File: src/rtl/logic_unit_pkg.sv
// Shared encodings for the logic unit: operand/flag widths, op and condition
// codes, and the flag register bit positions.
package logic_unit_pkg;

  localparam int unsigned OP_W   = 3;
  localparam int unsigned COND_W = 4;
  localparam int unsigned FLAG_W = 4;

  // Flag register bit positions: [3]=N, [2]=Z, [1]=C, [0]=V
  localparam int unsigned FLAG_N = 3;
  localparam int unsigned FLAG_Z = 2;
  localparam int unsigned FLAG_C = 1;
  localparam int unsigned FLAG_V = 0;

  typedef enum logic [OP_W-1:0] {
    OP_AND = 3'b000,
    OP_ORR = 3'b001,
    OP_EOR = 3'b010,
    OP_BIC = 3'b011,
    OP_MVN = 3'b100,
    OP_TST = 3'b101,
    OP_TEQ = 3'b110,
    OP_MOV = 3'b111
  } op_e;

  typedef enum logic [COND_W-1:0] {
    COND_EQ = 4'd0,
    COND_NE = 4'd1,
    COND_CS = 4'd2,
    COND_CC = 4'd3,
    COND_MI = 4'd4,
    COND_PL = 4'd5,
    COND_VS = 4'd6,
    COND_VC = 4'd7,
    COND_HI = 4'd8,
    COND_LS = 4'd9,
    COND_GE = 4'd10,
    COND_LT = 4'd11,
    COND_GT = 4'd12,
    COND_LE = 4'd13,
    COND_AL = 4'd14,
    COND_NV = 4'd15
  } cond_e;

endpackage

File: src/rtl/cond_check.sv
// Combinational ARM-style condition evaluator.
// Ports: cond   - condition code
//        flag   - flag register {N,Z,C,V}
//        pass_c - 1 when the condition holds for the given flags
module cond_check
  import logic_unit_pkg::*;
(
  input  logic [COND_W-1:0] cond,
  input  logic [FLAG_W-1:0] flag,
  output logic              pass_c
);

  logic n, z, c, v;

  assign n = flag[FLAG_N];
  assign z = flag[FLAG_Z];
  assign c = flag[FLAG_C];
  assign v = flag[FLAG_V];

  // Condition decode
  always_comb begin
    pass_c = 1'b0;
    case (cond_e'(cond))
      COND_EQ: pass_c = z;
      COND_NE: pass_c = !z;
      COND_CS: pass_c = c;
      COND_CC: pass_c = !c;
      COND_MI: pass_c = n;
      COND_PL: pass_c = !n;
      COND_VS: pass_c = v;
      COND_VC: pass_c = !v;
      COND_HI: pass_c = c && !z;
      COND_LS: pass_c = !c || z;
      COND_GE: pass_c = (n == v);
      COND_LT: pass_c = (n != v);
      COND_GT: pass_c = !z && (n == v);
      COND_LE: pass_c = z || (n != v);
      COND_AL: pass_c = 1'b1;
      COND_NV: pass_c = 1'b0;
      default: pass_c = 1'b0;
    endcase
  end

endmodule

File: src/rtl/logic_unit_pipe.sv
// Single-stage pipelined conditional logic unit with an N/Z/C/V flag register.
// Ports: Clk, Rst (async, active-high)
//        In_Valid/In_Ready   - input handshake (Op, Cond, S, In1, In2)
//        Flag_Load/Flag_In   - direct flag register write, independent of handshakes
//        Out_Valid/Out_Ready - output handshake (Result, Executed)
//        Flag                - current flag register {N,Z,C,V}
module logic_unit_pipe
  import logic_unit_pkg::*;
#(
  parameter int unsigned WIDTH = 32
) (
  input  logic              Clk,
  input  logic              Rst,
  input  logic              In_Valid,
  output logic              In_Ready,
  input  logic [OP_W-1:0]   Op,
  input  logic [COND_W-1:0] Cond,
  input  logic              S,
  input  logic [WIDTH-1:0]  In1,
  input  logic [WIDTH-1:0]  In2,
  input  logic              Flag_Load,
  input  logic [FLAG_W-1:0] Flag_In,
  output logic              Out_Valid,
  input  logic              Out_Ready,
  output logic [WIDTH-1:0]  Result,
  output logic              Executed,
  output logic [FLAG_W-1:0] Flag
);

  if (WIDTH < 8 || WIDTH > 64) begin : g_bad_width
    $error("logic_unit_pipe: WIDTH must be in 8..64");
  end

  logic             accept;
  logic             cond_pass;
  logic             is_test;
  logic             flag_upd;
  logic [WIDTH-1:0] logic_val;
  logic [WIDTH-1:0] res_next;
  logic [FLAG_W-1:0] flag_next;

  // Output buffer can take a new op when empty or being drained this edge
  assign In_Ready = !Out_Valid || Out_Ready;
  assign accept   = In_Valid && In_Ready;

  cond_check u_cond_check (
    .cond   (Cond),
    .flag   (Flag),
    .pass_c (cond_pass)
  );

  // Logic value, result selection and flag update
  always_comb begin
    logic_val = '0;
    case (op_e'(Op))
      OP_AND:  logic_val = In1 & In2;
      OP_ORR:  logic_val = In1 | In2;
      OP_EOR:  logic_val = In1 ^ In2;
      OP_BIC:  logic_val = In1 & ~In2;
      OP_MVN:  logic_val = ~In2;
      OP_TST:  logic_val = In1 & In2;
      OP_TEQ:  logic_val = In1 ^ In2;
      OP_MOV:  logic_val = In2;
      default: logic_val = '0;
    endcase

    is_test  = (op_e'(Op) == OP_TST) || (op_e'(Op) == OP_TEQ);
    // Test ops and failed conditions pass In1 through unchanged
    res_next = (cond_pass && !is_test) ? logic_val : In1;
    flag_upd = accept && cond_pass && (S || is_test);

    flag_next         = Flag;
    flag_next[FLAG_N] = logic_val[WIDTH-1];
    flag_next[FLAG_Z] = (logic_val == '0);
  end

  // Output stage
  always_ff @(posedge Clk or posedge Rst) begin
    if (Rst) begin
      Out_Valid <= 1'b0;
      Result    <= '0;
      Executed  <= 1'b0;
    end else if (accept) begin
      Out_Valid <= 1'b1;
      Result    <= res_next;
      Executed  <= cond_pass;
    end else if (Out_Ready) begin
      Out_Valid <= 1'b0;
    end
  end

  // Flag register; a direct load overrides an op-driven update
  always_ff @(posedge Clk or posedge Rst) begin
    if (Rst) begin
      Flag <= '0;
    end else if (Flag_Load) begin
      Flag <= Flag_In;
    end else if (flag_upd) begin
      Flag <= flag_next;
    end
  end

endmodule

File: config.mk
export PLATFORM = asap7
export DESIGN_NAME = logic_unit_pipe
export DESIGN_NICKNAME = d
export VERILOG_FILES = /design/src/rtl/logic_unit_pkg.sv /design/src/rtl/cond_check.sv /design/src/rtl/logic_unit_pipe.sv
export SDC_FILE = /design/constraint.sdc
export NUM_CORES = 1
export LEC_CHECK = 0
export BUFFER_PORTS_ARGS = -buffer_cell BUFx2_ASAP7_75t_R
export CORE_MARGIN = 1.5
export CORE_UTILIZATION = 56
export CORNER = TC
export CTS_BUF_LIST = BUFx4_ASAP7_75t_R BUFx8_ASAP7_75t_R BUFx16f_ASAP7_75t_R
export DETAILED_ROUTE_END_ITERATION = 8
export PLACE_DENSITY_LB_ADDON = 0.12
export SYNTH_ARGS = -nofsm -noshare
export SYNTH_HDL_FRONTEND = slang
export SYNTH_SLANG_ARGS = --single-unit
File: constraint.sdc
# times in ps, capacitances in fF
create_clock -name Clk -period 460 [get_ports Clk]
set_input_delay 46 -clock Clk [delete_from_list [all_inputs] [get_ports Clk]]
set_output_delay 46 -clock Clk [all_outputs]
set_load 5 [all_outputs]
-- Word-level counts from Yosys, hierarchy flattened
Cells that the tools add are included.
- reduce and logical (&&, ||, !) cells: 24
- bitwise logic cells: 5
- eq/ne operators: 24
- muxes and demuxes: 7
- operators by type and width (kind ; count):
    $pmux W32 S6 ; 1
    $and A32 B32 Y32 ; 2
    $eq A4 B4 Y1 const B ; 8
    $logic_not A32 Y1 ; 1
    $mux W32 ; 1
    $not A32 Y32 ; 1
    $or A32 B32 Y32 ; 1
    $xor A32 B32 Y32 ; 1
    $eq A4 B3 Y1 const B ; 4
    $pmux W1 S16 ; 1
    $eq A3 B3 Y1 const B ; 4
    $eq A4 B2 Y1 const B ; 2
    $mux W4 ; 2
    $eq A3 B2 Y1 const B ; 2
    $logic_and A1 B1 Y1 ; 6
    $logic_not A1 Y1 ; 6
    $logic_or A1 B1 Y1 ; 5
    $eq A4 B1 Y1 const B ; 1
    $logic_not A4 Y1 ; 1
    $reduce_bool A2 Y1 ; 2
    $reduce_or A2 Y1 ; 2
    $eq A3 B1 Y1 const B ; 1
    $logic_not A3 Y1 ; 1
    $mux W1 ; 2
    other kinds (2) ; 2
- logic and storage cells: 65
- register bits after elaboration: 38
- output and inout port bits: 39
- bits of input ports: 81

-- Depth between registers and ports, before layout
Gate-level depths: netlist of the first run.
- depth after elaboration: 7
- depth in mapped cells: 11
- mapped depth without buffers: 8

-- Modules after synthesis
From an unflattened synthesis of the first run, not the netlist that was laid out.
- cells, all modules: 586
- area, all modules: 67.083 µm²
- modules (own cells, without submodules) (module ; area an instance (µm²) ; sequential area each (µm²) ; cells an instance ; times used):
    logic_unit_pipe ; 63.481 ; 14.405 ; 551 ; 1
    cond_check ; 3.601 ; 0.000 ; 35 ; 1

-- Worst setup path after synthesis of the first run
OpenSTA, ideal clock, no wires.
- path type: flip-flop to flip-flop
- start point: reg Flag[3]
- end point: reg Result[2]
- setup slack: 103.6 ps
- library setup time: 8.5 ps
- arrival time: 347.9 ps
- clock period less this slack: 356.4 ps
- stages on the path, launching flop included: 11
- path buffers: 2
- required time: 451.5 ps
- cells stage by stage: DFFASRHQNx1 INVx1 AND3x1 OA211x2 OA21x2 OA31x2 BUFx6f NAND2x2 BUFx3 OR4x1 OA211x2
- word-level cells in the longest chain between the ends: 5
- elaborated cells on any way between the ends: 8
- classes of those cells: eq/ne: 2; mux: 2; reduce/logical: 4
- RTL lines (element ; RTL line ; RTL):
    start, declared ; logic_unit_pipe.sv:27 ; output logic [FLAG_W-1:0] Flag
    start signal, assigned ; logic_unit_pipe.sv:97 ; Flag <= Flag_In;
    start signal, assigned ; logic_unit_pipe.sv:99 ; Flag <= flag_next;
    $ne A1 B1 Y1 or $eq A1 B1 Y1 (tied branches) ; n/a ;
    $logic_or A1 B1 Y1 or $logic_and A1 B1 Y1 (tied branches) ; cond_check.sv:37, cond_check.sv:36 ;
    $pmux W1 S16 (*) ; cond_check.sv:23 ; case (cond_e'(cond))
    $logic_and A1 B1 Y1 (*) ; logic_unit_pipe.sv:69 ; res_next = (cond_pass && !is_test) ? logic_val : In1;
    $mux W32 (*) ; logic_unit_pipe.sv:69 ;
    end signal, assigned ; logic_unit_pipe.sv:85 ; Result <= res_next;
    end, declared ; logic_unit_pipe.sv:25 ; output logic [WIDTH-1:0] Result,
Every way passes the cells marked *; elsewhere a longest branch is shown, timed or not.
A chain may end at the register's enable or synchronous reset.

-- Worst setup path after layout of the first run
- start point: reg Flag[3]
- end point: reg Result[14]
Same word-level chain as after synthesis.

==> impl_metrics.py, run 1 <==
metrics = {
    "status": {
        "status": "complete, no violations",
    },
    "critical_path": {
        "critPathLaunch": "Flag[3]",
        "cp-start-kind": "register",
        "cp_slowest_cell": "DFFASRHQNx1",
        "max_stage_delay_ps": 77,
        "crit_path_end_kind": "register",
        "r2r-start": "Flag[3]",
        "path_cells": "XNOR2x2, AO21x1, AND5x1, AO21x1, OA31x2, NAND2x2, OR4x1, OA211x2",
        "path_class": "register to register",
        "arrival_ps": 451,
        "crit_top_cell": "AO21x1",
        "cp_max_fo": 32,
        "cp_data_required_time_ps": 511,
    },
    "logic_synthesis": {
        "avgSynthCellArea_um2": 0.110,
        "syn_area_um2": 63.4,
        "synth_commonest_cells": "INVx1 (105), OA21x2 (103), AO21x1 (52)",
        "ys_seq_area_share_pct": 22.7,
        "synthFlopType": "DFFASRHQNx1",
        "synth_most_common_cell": "INVx1",
        "yosysTopAreaCell": "DFFASRHQNx1",
        "ys_seq_elements": 38,
        "ys_top_cells_by_area": "DFFASRHQNx1 (23%), OA21x2 (17%), INVx1 (7.2%), AO21x1 (7.2%), AO32x1 (6.1%)",
        "ys_warn_count": 1,
        "synth_top_cell_area_share_pct": 22.7,
        "synthArstFlopShare_pct": 100,
        "synthCells": 576,
        "ys_types": 31,
    },
    "global_route": {
        "grt_pass1_vias": 5419,
        "track_usage_pct": 11.3,
        "grt_max_degree": 43,
        "m2_usage_pct": 28.1,
        "busiest_layer": "M2",
        "grtUsagem3_pct": 21.2,
        "grt_pass1_wl_um": 2780,
        "use_m4_pct": 2.84,
        "grt.overflow.total": 0,
    },
    "cells_and_area": {
        "design_area_um2": 73.4,
        "utilization_pct": 67.5,
        "area_growth_pct": 15.7,
        "fillers": 638,
        "fin_cells": 773,
        "nNetsFinal": 777,
        "diodes": 0,
        "drive_gt1_share_pct": 42.0,
    },
    "floorplanning": {
        "core_um2": 109,
        "die_y_um": 13.6,
        "initial_utilization_pct": 58.4,
        "die_area_um2": 186,
        "num_rows": 38,
        "ios": 120,
        "die_w_um": 13.6,
    },
    "timing": {
        "fin_crit_sh_pct": 87.0,
        "relSlewSlack_pct": 54.2,
        "setup_viol": 0,
        "worst_pin_slew_ps": 146,
        "rsz0062_at_grt": "false",
        "skew_ps": 2.68,
        "finalSetupTns_ps": 0,
        "fin_ws_ps": 59.6,
        "hold_violations": 0,
        "drv_slew": 0,
        "fin_crit_ps": 400,
        "fmax_ghz": 2.50,
    },
    "cts": {
        "clock_latency_ps": 56,
        "path_clk_slew_ps": 24,
        "clkSinkCount": 38,
        "cts_setup_buffers": 0,
        "numCtsBuffers": 5,
        "ctsResizeCount": 0,
        "cts-root-buf": "BUFx4",
        "cts_max_level": 2,
        "cts_tree": "built",
        "hold_buffers": 0,
        "clk_path_buf_depth": 2,
    },
    "routing": {
        "via_count": 6174,
        "drt_first_iter_violations": 166,
        "drc": 0,
        "drt-total-wl_um": 1780,
        "wl_per_cell_um": 2.30,
        "postRouteAntennaNets": 0,
        "post_drt_via_cell_ratio": 7.99,
        "drtPass1Iterations": 4,
    },
    "worst_hold_path": {
        "hold_path_class": "primary input to register",
        "min_from": "Flag_In[2]",
    },
    "place": {
        "place_hpwl_um": 1330,
        "gp_congestion": 0.569,
        "placedCellCount": 765,
        "pre_cts_slack_ps": 37.9,
        "dpl_cell_area_um2": 72.5,
        "port_buffers": 119,
    },
    "power": {
        "power_density_nw_per_um2": 5500,
        "ir_worst_vdd_v": 0.00268,
        "total_leakage_power_nw": 52.6,
    },
    "job": {
        "cap_violations": 0,
    },
}
[metal layers]
layer,wire [µm],part of all wire (%),vias up
M4,263,15,85
M1,-,-,2272
M6,0,0,0
M3,808,45,595
M5,82,4.6,0
M2,625,35,3222
M7,0,0,-
[sequential cells by signal, indices dropped and copies added, names as in the netlist]
register and count:
Flag 4, Result 32, Out_Valid 1, Executed 1
[critical path, delay by kind of cell (launching register included)]
kind	cells	cell delay, ps
AND/OR/NAND/NOR	3	150
flip-flops	1	77
AO/OA/AOI/OAI	4	124
XOR/XNOR	1	36
[area by class of cell]
type | instances | area, µm² | share of cell area, %
Clock buffer | 6 | 0.685 | 0.934
Clock inverter | 2 | 0.146 | 0.199
Inverter | 107 | 4.71 | 6.42
Multi-Input combinational cell | 379 | 40.1 | 54.7
Sequential cell | 38 | 14.4 | 19.6
Tap cell | 76 | 2.22 | 3.02
Tie cell | 38 | 1.66 | 2.27
Timing Repair Buffer | 127 | 9.43 | 12.9
[report_power, final]
| group | internal [W] | switching, W | total (W) |
|---|---|---|---|
| logic | 0.0000959 | 0.000127 | 0.000223 |
| clock network | 0.0000286 | 0.0000352 | 0.0000637 |
| registers | 0.000110 | 0.00000652 | 0.000117 |
[stage by stage]
| step | hold slack, ps | total power, W |
|---|---|---|
| finish | 7.05 | 0.000403 |
| global route | 5.61 | 0.000416 |
| CTS | 6.61 | 0.000403 |
| detailed placement | 70.1 | 0.000341 |
| global placement | 70.4 | 0.000338 |
| floorplan | 49.2 | 0.000290 |
[worst paths after layout]
path | to | slack, ps | cells past startpoint
worst max-delay path | Result[14] | 60 | 8
worst min register to register | Result[29] | 71 | 2
min in group asynchronous | Result[10] | 28 | 3
max in group asynchronous | Result[24] | 402 | 3
worst max register to register | Result[14] | 60 | 8
worst min-delay path | Flag[2] | 7 | 3
[kinds of logic after synthesis]
family,share of synthesized area (%)
other,0.0690
AO/OA/AOI/OAI,43.3
XOR/XNOR,0.253
flip-flops,22.7
AND/OR/NAND/NOR,19.7
buffers and inverters,13.9
[placed cells by master, fill, tap and decap left out, types with 19 or more instances in the layout]
cell type    netlist  final
OR4x1             29     29
AND3x1            28     28
AO32x1            33     33
TIEHIx1            1     38
BUFx2             37    119
OA211x2           19     19
INVx1            105    105
OR3x1             38     38
AO21x1            52     52
OA21x2           103    103
DFFASRHQNx1       38     38
(Power assumes the default switching activity.)
==> inputs of run 2 (changes only) <==
--- a/config.mk
+++ b/config.mk
@@ -11,7 +11,7 @@
 export CORNER = TC
 export CTS_BUF_LIST = BUFx4_ASAP7_75t_R BUFx8_ASAP7_75t_R BUFx16f_ASAP7_75t_R
 export DETAILED_ROUTE_END_ITERATION = 8
-export PLACE_DENSITY_LB_ADDON = 0.12
+export PLACE_DENSITY = 0.85
 export SYNTH_ARGS = -nofsm -noshare
 export SYNTH_HDL_FRONTEND = slang
 export SYNTH_SLANG_ARGS = --single-unit
==> impl_metrics.py, run 2 (synthesized netlist as in run 1, its figures left out) <==
metrics = {
    "status": {
        "status": "complete, no violations",
    },
    "floorplanning": {
        "num_rows": 38,
        "die_y_um": 13.6,
        "die_area_um2": 186,
        "die_w_um": 13.6,
        "ios": 120,
        "core_um2": 109,
        "initial_utilization_pct": 58.4,
    },
    "cts": {
        "path_clk_slew_ps": 24,
        "cts_setup_buffers": 0,
        "cts_max_level": 2,
        "cts_tree": "built",
        "hold_buffers": 0,
        "numCtsBuffers": 5,
        "ctsResizeCount": 0,
        "clock_latency_ps": 57,
        "clk_path_buf_depth": 2,
        "cts-root-buf": "BUFx4",
        "clkSinkCount": 38,
    },
    "critical_path": {
        "cp-start-kind": "register",
        "path_class": "register to register",
        "cp_data_required_time_ps": 511,
        "crit_top_cell": "AO21x1",
        "max_stage_delay_ps": 77,
        "r2r-start": "Flag[3]",
        "rrSetupSlack_ps": 22,
        "cp_slowest_cell": "DFFASRHQNx1",
        "arrival_ps": 489,
        "crit_path_end_kind": "register",
        "critPathLaunch": "Flag[3]",
        "path_cells": "XNOR2x2, AO21x1, AND5x1, AO21x1, OA31x2, NAND2x2, OR4x1, OA211x2",
        "cp_max_fo": 32,
    },
    "timing": {
        "fin_ws_ps": 21.9,
        "fmax_ghz": 2.28,
        "fin_crit_ps": 438,
        "rsz0062_at_grt": "false",
        "relSlewSlack_pct": 42.2,
        "skew_ps": 3.11,
        "drv_slew": 0,
        "fin_crit_sh_pct": 95.2,
        "finalSetupTns_ps": 0,
        "setup_viol": 0,
        "worst_pin_slew_ps": 185,
        "hold_violations": 0,
    },
    "routing": {
        "post_drt_via_cell_ratio": 7.95,
        "wl_m3_um": 782,
        "wl_m4_um": 290,
        "drt_first_iter_violations": 155,
        "m2_length_um": 537,
        "drc": 0,
        "drtPass1Iterations": 4,
        "wl_per_cell_um": 2.25,
        "postRouteAntennaNets": 0,
        "via_count": 6131,
        "drt-total-wl_um": 1740,
    },
    "cells_and_area": {
        "multi_input_area_um2": 40.1,
        "layout_commonest_cell": "BUFx2",
        "regMostFlops": "Result",
        "nNetsFinal": 775,
        "fillers": 634,
        "area_growth_pct": 15.6,
        "reg_top3": "Result (32), Flag (4)",
        "diodes": 0,
        "final_cell_mix": "BUFx2 (119), INVx1 (105), OA21x2 (103), AO21x1 (52)",
        "drive_gt1_share_pct": 41.9,
        "largest_reg_flops": 32,
        "regArea_um2": 14.4,
    },
    "place": {
        "pre_cts_slack_ps": 31.0,
        "port_buffers": 119,
        "gp_congestion": 0.584,
        "place_hpwl_um": 1320,
    },
    "power": {
        "total_leakage_power_nw": 52.5,
        "intPower_w": 0.000234,
        "p_total_w": 0.000403,
        "p_sw_w": 0.000169,
        "ir_worst_vdd_v": 0.00327,
        "p_clk_share_pct": 15.9,
        "power_frac_seq_pct": 29.0,
        "swShare_pct": 41.9,
        "power_density_nw_per_um2": 5500,
        "power_frac_comb_pct": 55.1,
    },
    "global_route": {
        "grt_pass1_vias": 5424,
        "grt.overflow.total": 0,
        "grt_max_degree": 51,
        "track_usage_pct": 11.0,
        "grt_pass1_wl_um": 2670,
    },
    "worst_hold_path": {
        "min_from": "Flag_In[2]",
        "hold_path_class": "primary input to register",
    },
    "job": {
        "cap_violations": 0,
    },
}
## run 2: cell count changes in the layout (fill, tap and decap cells not counted)
| cell | before | now |
|---|---|---|
| INVx2 | 3 | 2 |
| BUFx6f | 1 | 2 |
| BUFx3 | 7 | 4 |
| INVx4 | 1 | 0 |
| INVx3 | 0 | 2 |
## run 2: final timing paths
path | endpoint | depth (start not counted)
max | Result[13] | 8
min | Flag[2] | 3
max reg2reg | Result[13] | 8
min reg2reg | Result[23] | 2
max in group asynchronous | Result[18] | 3
min in group asynchronous | Result[7] | 3
## run 2: layout make-up
type                    count  area share (%)
clock buffers               6           0.936
clock inverters             2           0.199
inverters                 107            6.43
multi-input cells         379            54.7
flip-flops and latches     38            19.7
well taps                  76            3.03
tie cells                  38            2.27
repair buffers            125            12.7
## run 2: metrics by stage
step / instances / hold WS [ps] / util [%] / cell area (µm²)
after floorplan: 613 / 49.2 / - / 65.0
after global placement: 763 / 69.8 / 66.7 / 72.4
after global routing: 771 / 5.88 / 67.4 / 73.2
final: 771 / 6.21 / 67.4 / 73.2
after CTS: 771 / 6.30 / 67.4 / 73.2
after detailed placement: 763 / 70.5 / 66.7 / 72.4
## run 2: critical path, delay by kind of cell (launching register included)
kind / cells / cell delay (ps)
compound gates: 4 / 144
xor+xnor: 1 / 36
flops: 1 / 77
simple gates: 3 / 165
## run 2: per-layer routing
layer  global-route usage (%)  vias to the layer above  part of all wire (%)
M5                       4.78                        0                   7.3
M3                       20.5                      605                    45
M6                          0                        0                     0
M2                       25.3                     3153                    31
M7                          0                        -                     0
M1                          -                     2268                     -
M4                       3.57                      105                    17
## run 2: power by group through the flow
| stage | Sequential, W | Clock (W) | Combinational [W] |
|---|---|---|---|
| after global routing | 0.000118 | 0.0000668 | 0.000231 |
| final | 0.000117 | 0.0000641 | 0.000222 |
| after floorplan | 0.000119 | 0 | 0.000171 |
| after detailed placement | 0.000119 | 0 | 0.000221 |
| after global placement | 0.000119 | 0 | 0.000218 |
| after CTS | 0.000117 | 0.0000639 | 0.000222 |
==> inputs of run 3 (changes only) <==
--- a/config.mk
+++ b/config.mk
@@ -9,9 +9,10 @@
 export CORE_MARGIN = 1.5
 export CORE_UTILIZATION = 56
 export CORNER = TC
-export CTS_BUF_LIST = BUFx4_ASAP7_75t_R BUFx8_ASAP7_75t_R BUFx16f_ASAP7_75t_R
 export DETAILED_ROUTE_END_ITERATION = 8
-export PLACE_DENSITY = 0.85
+export PLACE_DENSITY = 0.84
 export SYNTH_ARGS = -nofsm -noshare
 export SYNTH_HDL_FRONTEND = slang
+export SYNTH_HIERARCHICAL = 1
+export SYNTH_MINIMUM_KEEP_SIZE = 0
 export SYNTH_SLANG_ARGS = --single-unit
==> impl_metrics.py, run 3 <==
metrics = {
    "timing": {
        "relSlewSlack_pct": 45.1,
        "setup_viol": 0,
        "fin_crit_ps": 405,
        "drv_slew": 0,
        "hold_violations": 0,
        "fin_crit_sh_pct": 88.1,
        "fmax_ghz": 2.47,
        "skew_ps": 2.95,
        "rsz0062_at_grt": "false",
        "finalSetupTns_ps": 0,
        "fin_ws_ps": 54.6,
        "worst_pin_slew_ps": 176,
    },
    "critical_path": {
        "crit_path_end_kind": "register",
        "arrival_ps": 454,
        "path_class": "register to register",
        "r2r-start": "Flag[3]",
        "cp_max_fo": 33,
        "reg2reg_to": "Result[28]",
        "cp_data_required_time_ps": 509,
        "reg2regPathDepth": 10,
        "crit_end": "Result[28]",
        "cp-start-kind": "register",
        "rrSetupSlack_ps": 55,
        "critPathLaunch": "Flag[3]",
    },
    "power": {
        "power_frac_seq_pct": 28.0,
        "power_density_nw_per_um2": 5140,
        "p_clk_share_pct": 13.4,
        "intPower_w": 0.000232,
        "swShare_pct": 41.8,
        "ir_worst_vdd_v": 0.00408,
        "total_leakage_power_nw": 55.9,
        "power_frac_comb_pct": 58.6,
        "p_sw_w": 0.000167,
    },
    "logic_synthesis": {
        "synthArstFlopShare_pct": 100,
        "ys_top_cells_by_area": "AO21x1 (22%), DFFASRHQNx1 (21%), OA211x2 (11%), NOR2x1 (8.7%), XOR2x2 (7.7%)",
        "synth_top_cell_area_share_pct": 21.5,
        "ys_seq_area_share_pct": 21.5,
        "synth_most_common_cell": "AO21x1",
        "avgSynthCellArea_um2": 0.114,
        "ys_seq_elements": 38,
        "synth_commonest_cells": "AO21x1 (165), NOR2x1 (67), OA211x2 (66)",
        "synthFlopType": "DFFASRHQNx1",
        "ys_warn_count": 33,
        "ys_types": 31,
        "syn_area_um2": 67.1,
        "yosysTopAreaCell": "AO21x1",
        "synthCells": 586,
    },
    "routing": {
        "drt-total-wl_um": 1700,
        "via_count": 6297,
        "wl_m3_um": 795,
        "m2_length_um": 569,
        "drc": 0,
        "postRouteAntennaNets": 0,
        "wl_per_cell_um": 2.14,
        "drt_first_iter_violations": 233,
        "drtPass1Iterations": 4,
        "wl_m4_um": 241,
        "post_drt_via_cell_ratio": 7.94,
    },
    "cts": {
        "ctsResizeCount": 0,
        "cts_tree": "built",
        "clk_path_buf_depth": 2,
        "numCtsBuffers": 5,
        "hold_buffers": 0,
        "cts_setup_buffers": 0,
        "clock_latency_ps": 55,
        "path_clk_slew_ps": 21,
        "clkSinkCount": 38,
        "cts_max_level": 2,
        "cts-root-buf": "BUFx4",
    },
    "floorplanning": {
        "initial_utilization_pct": 56.9,
        "die_w_um": 13.9,
        "die_area_um2": 194,
        "die_y_um": 13.9,
        "core_um2": 118,
        "ios": 120,
        "num_rows": 40,
    },
    "cells_and_area": {
        "area_growth_pct": 15.6,
        "reg_top3": "Result (32), Flag (4)",
        "fillers": 685,
        "largest_reg_flops": 32,
        "layout_commonest_cell": "AO21x1",
        "regMostFlops": "Result",
        "final_cell_mix": "AO21x1 (165), BUFx2 (121), NOR2x1 (67), OA211x2 (66), INVx1 (49)",
        "drive_gt1_share_pct": 36.5,
        "diodes": 0,
        "nNetsFinal": 794,
    },
    "worst_hold_path": {
        "hold_path_class": "primary input to register",
        "min_from": "In_Valid",
    },
    "place": {
        "pre_cts_slack_ps": 58.5,
        "port_buffers": 119,
        "gp_congestion": 0.580,
        "place_hpwl_um": 1280,
    },
    "job": {
        "cap_violations": 0,
    },
    "global_route": {
        "grt.overflow.total": 0,
        "track_usage_pct": 10.1,
        "grt_max_degree": 66,
        "grt_pass1_vias": 5298,
        "grt_pass1_wl_um": 2620,
    },
    "status": {
        "status": "complete, no violations",
    },
}
## run 3: cells by family (layout without fill, tap and decap cells)
logic type | count (synthesis) | in the layout | share of synthesized area [%]
other | 1 | 38 | 0.0652
buffers and inverters | 99 | 189 | 9.30
DFF | 38 | 38 | 21.5
AOI/OAI and AO/OA | 274 | 274 | 42.4
and+or+nand+nor | 141 | 141 | 18.9
xor gates and xnor gates | 33 | 33 | 7.89
## run 3: power by group through the flow
stage | sequential (W) | clock [W] | combinational [W]
after floorplan | 0.000113 | 0 | 0.000175
after global placement | 0.000114 | 0 | 0.000230
after detailed placement | 0.000114 | 0 | 0.000233
after CTS | 0.000112 | 0.0000533 | 0.000233
after global routing | 0.000113 | 0.0000561 | 0.000243
final | 0.000112 | 0.0000534 | 0.000233
## run 3: critical path, cell delays in order (launching register included)
cell	delay [ps]
DFFASRHQNx1	67
INVx1	34
XNOR2x2	45
AND3x1	19
OA221x2	32
AO211x2	24
OA31x2	29
BUFx3	46
AO21x1	34
OA211x2	38
AO21x1	24
## run 3: through the flow
step	hold slack (ps)	utilization [%]	total power (W)	cell area, µm²	instances
4_1_cts	9.35	65.8	0.000399	77.6	793
5_1_grt	8.15	65.8	0.000412	77.6	793
6_report	10.3	65.8	0.000399	77.6	793
3_3_place_gp	70.1	65.3	0.000344	76.9	786
2_1_floorplan	49.2	-	0.000289	68.7	623
3_5_place_dp	69.5	65.3	0.000347	76.9	786
## run 3: how the worst min path moves through the flow
| stage | endpoint | slack, ps | cells after the start |
|---|---|---|---|
| 5_1_grt | Flag[3] | 8 | 2 |
| 2_1_floorplan | Out_Valid | 49 | 2 |
| 3_5_place_dp | Result[8] | 70 | 2 |
| 3_3_place_gp | Result[12] | 70 | 2 |
| 6_report | Out_Valid | 10 | 3 |
| 4_1_cts | Flag[3] | 9 | 2 |
## run 3: layer usage
layer,share of wire [%],global-route usage (%)
M6,0,0
M5,5.4,3.41
M7,0,0
M3,47,19.9
M4,14,2.25
M2,33,23.5
## run 3: final cells by class
class,instances,area [µm²],share of cell area [%]
Clock buffer,7,0.656,0.846
Inverter,51,2.26,2.91
Multi-Input combinational cell,448,46.4,59.8
Sequential cell,38,14.4,18.6
Tap cell,80,2.33,3.01
Tie cell,38,1.66,2.14
Timing Repair Buffer,131,9.84,12.7
